**src/rtl/data_mem_arbiter.sv**
```systemverilog
// Two-port arbiter and sequencer for the byte-addressed, word-wide data memory.
// Define DATA_MEM_ARB_RR_EN for round-robin arbitration; otherwise port 0 has fixed priority.
module data_mem_arbiter #(
   parameter int unsigned MEM_BYTES = 1024,
   parameter int unsigned ADDR_W    = 32,
   parameter int unsigned DATA_W    = 32
) (
   input  logic              clk,
   input  logic              reset,
   input  logic              p0_req_valid,
   output logic              p0_req_ready,
   input  logic              p0_req_we,
   input  logic [ADDR_W-1:0] p0_req_addr,
   input  logic [DATA_W-1:0] p0_req_wdata,
   output logic              p0_rsp_valid,
   output logic              p0_rsp_err,
   input  logic              p1_req_valid,
   output logic              p1_req_ready,
   input  logic              p1_req_we,
   input  logic [ADDR_W-1:0] p1_req_addr,
   input  logic [DATA_W-1:0] p1_req_wdata,
   output logic              p1_rsp_valid,
   output logic              p1_rsp_err,
   output logic [DATA_W-1:0] rsp_rdata,
   output logic [ADDR_W-1:0] mem_addr,
   output logic [DATA_W-1:0] mem_wdata,
   output logic              mem_we,
   output logic              mem_re,
   input  logic [DATA_W-1:0] mem_rdata,
   output logic              busy
);

   localparam logic [ADDR_W-1:0] MAX_ADDR = ADDR_W'(MEM_BYTES - 4);

   typedef enum logic [1:0] {
      ST_IDLE,
      ST_ACCESS,
      ST_RESP
   } state_t;

   state_t              state_q, state_d;
   logic                we_q, we_d;
   logic [ADDR_W-1:0]   addr_q, addr_d;
   logic [DATA_W-1:0]   wdata_q, wdata_d;
   logic                gnt_q, gnt_d;
   logic                err_q, err_d;
   logic [DATA_W-1:0]   rdata_q, rdata_d;

`ifdef DATA_MEM_ARB_RR_EN
   logic                last_grant_q, last_grant_d;
`endif

   // Winner selection: win = 0 selects port 0, win = 1 selects port 1.
   logic                any_valid;
   logic                win;
   logic                sel_we;
   logic [ADDR_W-1:0]   sel_addr;
   logic [DATA_W-1:0]   sel_wdata;
   logic                sel_err;

   always_comb begin
      any_valid = p0_req_valid | p1_req_valid;
`ifdef DATA_MEM_ARB_RR_EN
      if (p0_req_valid && p1_req_valid) begin
         win = ~last_grant_q;
      end else begin
         win = ~p0_req_valid;
      end
`else
      win = ~p0_req_valid;
`endif
      sel_we    = win ? p1_req_we    : p0_req_we;
      sel_addr  = win ? p1_req_addr  : p0_req_addr;
      sel_wdata = win ? p1_req_wdata : p0_req_wdata;
      sel_err   = (sel_addr[1:0] != 2'b00) || (sel_addr > MAX_ADDR);
   end

   always_comb begin
      state_d      = state_q;
      we_d         = we_q;
      addr_d       = addr_q;
      wdata_d      = wdata_q;
      gnt_d        = gnt_q;
      err_d        = err_q;
      rdata_d      = rdata_q;
`ifdef DATA_MEM_ARB_RR_EN
      last_grant_d = last_grant_q;
`endif
      p0_req_ready = 1'b0;
      p1_req_ready = 1'b0;
      case (state_q)
         ST_IDLE: begin
            if (any_valid) begin
               p0_req_ready = ~win;
               p1_req_ready = win;
               gnt_d        = win;
               err_d        = sel_err;
               rdata_d      = '0;
`ifdef DATA_MEM_ARB_RR_EN
               last_grant_d = win;
`endif
               // Rejected requests never touch the memory-facing registers,
               // so mem_addr/mem_wdata keep the last real access.
               if (sel_err) begin
                  state_d = ST_RESP;
               end else begin
                  we_d    = sel_we;
                  addr_d  = sel_addr;
                  wdata_d = sel_wdata;
                  state_d = ST_ACCESS;
               end
            end
         end
         ST_ACCESS: begin
            rdata_d = we_q ? '0 : mem_rdata;
            state_d = ST_RESP;
         end
         ST_RESP: begin
            state_d = ST_IDLE;
         end
         default: begin
            state_d = ST_IDLE;
         end
      endcase
   end

   always_ff @(posedge clk) begin
      if (reset) begin
         state_q      <= ST_IDLE;
         we_q         <= 1'b0;
         addr_q       <= '0;
         wdata_q      <= '0;
         gnt_q        <= 1'b0;
         err_q        <= 1'b0;
         rdata_q      <= '0;
`ifdef DATA_MEM_ARB_RR_EN
         last_grant_q <= 1'b1;
`endif
      end else begin
         state_q      <= state_d;
         we_q         <= we_d;
         addr_q       <= addr_d;
         wdata_q      <= wdata_d;
         gnt_q        <= gnt_d;
         err_q        <= err_d;
         rdata_q      <= rdata_d;
`ifdef DATA_MEM_ARB_RR_EN
         last_grant_q <= last_grant_d;
`endif
      end
   end

   always_comb begin
      busy         = (state_q != ST_IDLE);
      mem_addr     = addr_q;
      mem_wdata    = wdata_q;
      mem_we       = (state_q == ST_ACCESS) &&  we_q;
      mem_re       = (state_q == ST_ACCESS) && !we_q;
      p0_rsp_valid = (state_q == ST_RESP) && !gnt_q;
      p1_rsp_valid = (state_q == ST_RESP) &&  gnt_q;
      p0_rsp_err   = p0_rsp_valid && err_q;
      p1_rsp_err   = p1_rsp_valid && err_q;
      rsp_rdata    = (state_q == ST_RESP) ? rdata_q : '0;
   end

endmodule

```
**config.mk**
```make
export PLATFORM = ihp-sg13g2
export DESIGN_NAME = data_mem_arbiter
export DESIGN_NICKNAME = d
export VERILOG_FILES = /design/src/rtl/data_mem_arbiter.sv
export SDC_FILE = /design/constraint.sdc
export NUM_CORES = 1
export LEC_CHECK = 0
export BUFFER_PORTS_ARGS = -buffer_cell sg13g2_buf_2
export CAP_MARGIN = 0
export CORE_UTILIZATION = 40
export DETAILED_ROUTE_END_ITERATION = 10
export PLACE_DENSITY = 0.71
export SYNTH_ARGS = -nofsm -noshare
export SYNTH_HDL_FRONTEND = slang
export SYNTH_SLANG_ARGS = --single-unit
```
**constraint.sdc**
```tcl
create_clock -name clk -period 2.6 [get_ports clk]
set_input_delay 0.52 -clock clk [delete_from_list [all_inputs] [get_ports clk]]
set_output_delay 0.52 -clock clk [all_outputs]
set_load 0.1 [all_outputs]
```
==> impl_metrics.env, run 1 <==
export IMPL_cts_hold_buffers=0
export IMPL_vias_per_cell=4.83
export IMPL_cp_top_family="buffers and inverters"
export IMPL_first_iter_violations=229
export IMPL_fp_dieW_um=189
export IMPL_crit_top_cell="buf_1"
export IMPL_final_cell_mix="buf_2, dfrbpq_1, tiehi"
export IMPL_ys_types=30
export IMPL_antenna_cells=0
export IMPL_powerDensity_mw_per_mm2=280
export IMPL_grt_pass1_wl_um=34700
export IMPL_power_mw=3.73
export IMPL_syn_area_per_cell_um2=17.1
export IMPL_violations="fanout limit"
export IMPL_ys_ff_latch=101
export IMPL_postCtsSetupBuffers=0
export IMPL_wl_metal2_um=12100
export IMPL_placed_area_mm2=0.0125
export IMPL_grt_start_max_net_pins=17
export IMPL_numCtsBuffers=17
export IMPL_maxCapViolCount=0
export IMPL_fill_cells=1297
export IMPL_cts_tree="done"
export IMPL_stdcell_area_mm2=0.0133
export IMPL_cp_slowest_cell="nor2b_1"
export IMPL_synth_cells=552
export IMPL_multiInputGateArea_mm2=0.00355
export IMPL_rsz0062_at_grt="false"
export IMPL_ys_warn_count=1
export IMPL_dr_total_vias=4692
export IMPL_switching_share=0.155
export IMPL_fin_cells=971
export IMPL_core_mm2=0.0232
export IMPL_grt_pass1_vias=5110
export IMPL_io_buffers=270
export IMPL_routed_wl_metal4_um=244
export IMPL_seq_area_mm2=0.00495
export IMPL_grt_overflow_total=0
export IMPL_h_tree_depth=4
export IMPL_path_max_fanout=8
export IMPL_dp_cells=943
export IMPL_detail_route_wl_per_cell_um=23.9
export IMPL_fin_nets=1128
export IMPL_power_frac_comb=0.062
export IMPL_cts_root_buffer="buf_8"
export IMPL_arrival_ns=1.54
export IMPL_slew_headroom=0.875
export IMPL_path_clk_slew_ns=0.03
export IMPL_internal_power_mw=3.15
export IMPL_initial_core_util=0.409
export IMPL_netlist_area_mm2=0.00946
export IMPL_reg2reg_slack_ns=1.13
export IMPL_sequentialPowerShare=0.566
export IMPL_outcome="complete, but fails checks"
export IMPL_path_class="reg2out"
export IMPL_tns_ns=0
export IMPL_dieArea_mm2=0.0356
export IMPL_die_h_um=189
export IMPL_wl_metal3_um=10900
export IMPL_cp_start_kind="flop"
export IMPL_clockBufferDepth=2
export IMPL_fanout_violations=1
export IMPL_wl_um=23200
export IMPL_drive_gt1_frac=0.325
export IMPL_layout_area_overhead_vs_synth_pct=40.6
export IMPL_hp_class="reg2reg"
export IMPL_gp_congestion=0.598
export IMPL_ys_seq_area_frac=0.523
export IMPL_dr_pass1_iters=4
export IMPL_worstMarginPinSlew_ns=0.314
export IMPL_finalCritPeriodShare=0.791
export IMPL_cts_num_sinks=101
export IMPL_leakage_nw=692
export IMPL_final_util=0.575
export IMPL_cts_resized_gates=0
export IMPL_pwr_share_clk=0.373
export IMPL_grtUsageTotal=0.0859
export IMPL_num_rows=40
export IMPL_hold_viol=0
export IMPL_antenna_found_initial=0
export IMPL_max_freq_ghz=0.486
export IMPL_path_cells="nor2b_1, buf_1, buf_1, nand2_1, nor2_1, buf_2"
export IMPL_post_dp_hpwl_um=19600
export IMPL_setup_viol=0
export IMPL_route_detailed_drc=0
export IMPL_cp_data_required_time_ns=2.08
export IMPL_final_antenna_net_count=0
export IMPL_cp_num_buf_inv=3
export IMPL_peakVddDrop_mv=4.74
export IMPL_skew_ns=0.00486
export IMPL_clock_latency_ns=0.30
export IMPL_io_pins=271
export IMPL_fin_crit_ns=2.06
export IMPL_n_tap_cell=0
export IMPL_slew_viol_final=0
export IMPL_layout_commonest_cell="buf_2"
export IMPL_crit_path_end_kind="output port"
export IMPL_critical_path_max_stage_delay_ns=0.31
export IMPL_p_sw_mw=0.577
-- worst paths after layout --
kind	startpoint	depth (start not counted)	end
setup / recovery	state_q[1]	6	p0_rsp_err
hold / removal	mem_addr[1]	2	mem_addr[1]
setup reg to reg	state_q[0]	7	mem_wdata[21]
hold reg to reg	mem_addr[1]	2	mem_addr[1]
-- worst reg2reg max path, stage by stage, from the launching register on --
cell and delay (ns):
dfrbpq_1 0.20, nor2_1 0.12, nand2b_1 0.16, nor2_1 0.09, nand3b_1 0.29, buf_2 0.20, buf_1 0.16, o21ai_1 0.12
-- power groups by stage --
stage	registers (mW)	logic [mW]	clock network, mW
floorplan	2.13	0.120	0
global placement	2.13	0.225	0
detailed placement	2.13	0.227	0
CTS	2.11	0.228	1.42
global route	2.11	0.253	1.47
finish	2.11	0.230	1.39
-- logic make-up (layout without fill, tap and decap cells) --
group | count (synthesis) | after routing | share of synthesized area
other cells | 1 | 101 | 0.000767
buf+inv | 105 | 424 | 0.101
simple gates | 185 | 185 | 0.198
compound gates | 159 | 159 | 0.175
flops | 101 | 101 | 0.523
mux | 1 | 1 | 0.00192
-- final cells by class --
| cell class | instances | share of cell area |
|---|---|---|
| Sequential cell | 101 | 0.372 |
| Multi-Input combinational cell | 345 | 0.267 |
| Timing Repair Buffer | 337 | 0.221 |
| Clock buffer | 17 | 0.0563 |
| Tie cell | 101 | 0.0551 |
| Inverter | 59 | 0.0241 |
| Clock inverter | 11 | 0.00450 |
-- through the flow --
stage / hold WS, ns / setup slack [ns]
finish: 0.274 / 0.542
global route: 0.285 / 0.396
CTS: 0.277 / 0.535
detailed placement: 0.267 / 0.534
global placement: 0.264 / 0.516
floorplan: 0.291 / 0.588
-- flip-flops by register name (all words and copies together) (netlist names) --
| signal | cells |
|---|---|
| mem_addr | 32 |
| mem_wdata | 32 |
| rdata_q | 32 |
| state_q | 2 |
| err_q | 1 |
| gnt_q | 1 |
| we_q | 1 |
-- cell usage after synthesis --
cell type	number	area, um^2
nor4_1	8	87.1
inv_1	59	321
buf_16	3	136
a21o_1	42	533
or4_1	1	14.5
buf_4	2	29.0
nand2b_2	1	14.5
buf_8	10	236
and2_2	1	10.9
and3_1	1	12.7
nand3b_1	1	12.7
nor3_1	8	72.6
nand2b_1	44	399
a21oi_1	42	381
buf_1	27	196
buf_2	4	36.3
a22oi_1	33	358
o21ai_1	41	372
nor3_2	21	343
and2_1	34	308
a221oi_1	1	14.5
dfrbpq_1	101	4950
nand2_1	3	21.8
nor4_2	2	43.5
mux2_1	1	18.1
nor2b_1	43	390
and4_1	2	29.0
nor2_1	14	102
tiehi	1	7.26
or3_1	1	12.7
-- layer usage --
metal | global-route usage | up-vias | share of wire
Metal5 | 0 | - | 0
Metal4 | 0.000250 | 0 | 0.011
Metal3 | 0.146 | 44 | 0.47
Metal2 | 0.203 | 1998 | 0.52
Metal1 | - | 2650 | -
(Power assumes the default switching activity.)
==> inputs of run 2 (changes only) <==
clock period = 1.92 ns   (was 2.6 ns; I/O delays follow)
==> impl_metrics.env, run 2 (synthesis gave the netlist of run 1 again) <==
export IMPL_slew_headroom=0.832
export IMPL_path_clk_slew_ns=0.03
export IMPL_post_dp_hpwl_um=19900
export IMPL_tns_ns=0
export IMPL_internal_power_mw=4.27
export IMPL_final_util=0.577
export IMPL_final_cell_mix="buf_2, dfrbpq_1, tiehi"
export IMPL_max_freq_ghz=0.571
export IMPL_final_antenna_net_count=0
export IMPL_finalCritPeriodShare=0.912
export IMPL_peakVddDrop_mv=6.49
export IMPL_setup_viol=0
export IMPL_rsz0062_at_grt="false"
export IMPL_pwr_share_clk=0.374
export IMPL_worstMarginPinSlew_ns=0.421
export IMPL_dp_cells=943
export IMPL_powerDensity_mw_per_mm2=379
export IMPL_hold_viol=0
export IMPL_first_iter_violations=211
export IMPL_wl_metal2_um=12500
export IMPL_grt_pass1_wl_um=35500
export IMPL_antenna_found_initial=0
export IMPL_outcome="complete, but fails checks"
export IMPL_wl_metal3_um=11000
export IMPL_grt_pass1_vias=5156
export IMPL_fin_crit_ns=1.75
export IMPL_slew_viol_final=0
export IMPL_post_place_ws_ns=0.207
export IMPL_layout_commonest_cell="buf_2"
export IMPL_post_route_worst_setup_slack_ns=0.169
export IMPL_route_detailed_drc=0
export IMPL_core_mm2=0.0232
export IMPL_cp_data_required_time_ns=1.54
export IMPL_drive_gt1_frac=0.330
export IMPL_io_pins=271
export IMPL_dr_total_vias=4695
export IMPL_path_max_fanout=7
export IMPL_fin_cells=971
export IMPL_grt_start_max_net_pins=17
export IMPL_clockBufferDepth=2
export IMPL_fanout_violations=1
export IMPL_violations="fanout limit"
export IMPL_die_h_um=189
export IMPL_h_tree_depth=4
export IMPL_cp_start_kind="flop"
export IMPL_n_tap_cell=0
export IMPL_wl_um=23600
export IMPL_layout_area_overhead_vs_synth_pct=41.2
export IMPL_postCtsSetupBuffers=0
export IMPL_cts_num_sinks=101
export IMPL_initial_core_util=0.409
export IMPL_crit_path_end_kind="output port"
export IMPL_dieArea_mm2=0.0356
export IMPL_sequentialPowerShare=0.564
export IMPL_grt_overflow_total=0
export IMPL_detail_route_wl_per_cell_um=24.3
export IMPL_antenna_cells=0
export IMPL_fin_nets=1128
export IMPL_cts_tree="done"
export IMPL_reg2reg_slack_ns=0.60
export IMPL_dr_pass1_iters=4
export IMPL_vias_per_cell=4.84
export IMPL_maxCapViolCount=0
export IMPL_cts_root_buffer="buf_8"
export IMPL_num_rows=40
export IMPL_clock_latency_ns=0.30
export IMPL_io_buffers=270
export IMPL_path_class="reg2out"
export IMPL_numCtsBuffers=17
export IMPL_power_frac_comb=0.063
export IMPL_routed_wl_metal4_um=110
export IMPL_leakage_nw=688
export IMPL_grtUsageTotal=0.0883
export IMPL_fp_dieW_um=189
export IMPL_switching_share=0.157
export IMPL_arrival_ns=1.37
export IMPL_p_sw_mw=0.794
export IMPL_gp_congestion=0.593
export IMPL_skew_ns=0.00744
export IMPL_hp_class="in2reg"
## run 2: through the flow
stage / total power, mW / cell area (um^2) / hold WS [ns]
6_report: 5.07 / 13400 / 0.258
3_3_place_gp: 3.19 / 12500 / 0.264
5_1_grt: 5.21 / 13400 / 0.224
2_1_floorplan: 3.04 / 10200 / 0.291
3_5_place_dp: 3.20 / 12500 / 0.267
4_1_cts: 5.10 / 13400 / 0.241
## run 2: repair_timing
| action | 4_1_cts | 5_1_grt |
|---|---|---|
| endpoints found under the setup margin | 8 | 0 |
| hold buffers | 0 | 0 |
| resized for setup | 1 | 0 |
## run 2: worst max-delay path, stage by stage, from the launching register on
cell	delay [ns]
dfrbpq_1	0.22
nor2b_2	0.21
buf_1	0.15
buf_1	0.16
and2_1	0.12
buf_2	0.21
## run 2: layout make-up
type	count	area, um^2
clock buffer	17	749
clock inverter	11	59.9
fill	1300	9790
inverter	59	321
multi-input combinational	345	3560
sequential	101	4950
tie	101	733
timing repair buffer	337	2990
## run 2: power groups by stage
| stage | Clock, mW | Combinational (mW) | Sequential [mW] |
|---|---|---|---|
| 6_report | 1.89 | 0.317 | 2.86 |
| 5_1_grt | 2.01 | 0.349 | 2.85 |
| 4_1_cts | 1.93 | 0.315 | 2.86 |
| 3_5_place_dp | 0 | 0.314 | 2.88 |
| 3_3_place_gp | 0 | 0.310 | 2.88 |
| 2_1_floorplan | 0 | 0.162 | 2.88 |
## run 2: worst paths after layout
path / from / end / cells after the start
worst max register to register: state_q[0] / mem_wdata[2] / 7
worst max-delay path: state_q[1] / rsp_rdata[29] / 5
worst min register to register: mem_addr[31] / mem_addr[31] / 2
worst min-delay path: mem_rdata[11] / rdata_q[11] / 3
## run 2: metal layers
layer,part of all wire,vias up,global-route usage
Metal5,0,-,0
Metal4,0.0047,0,0
Metal3,0.47,21,0.147
Metal2,0.53,2026,0.213
Metal1,-,2648,-
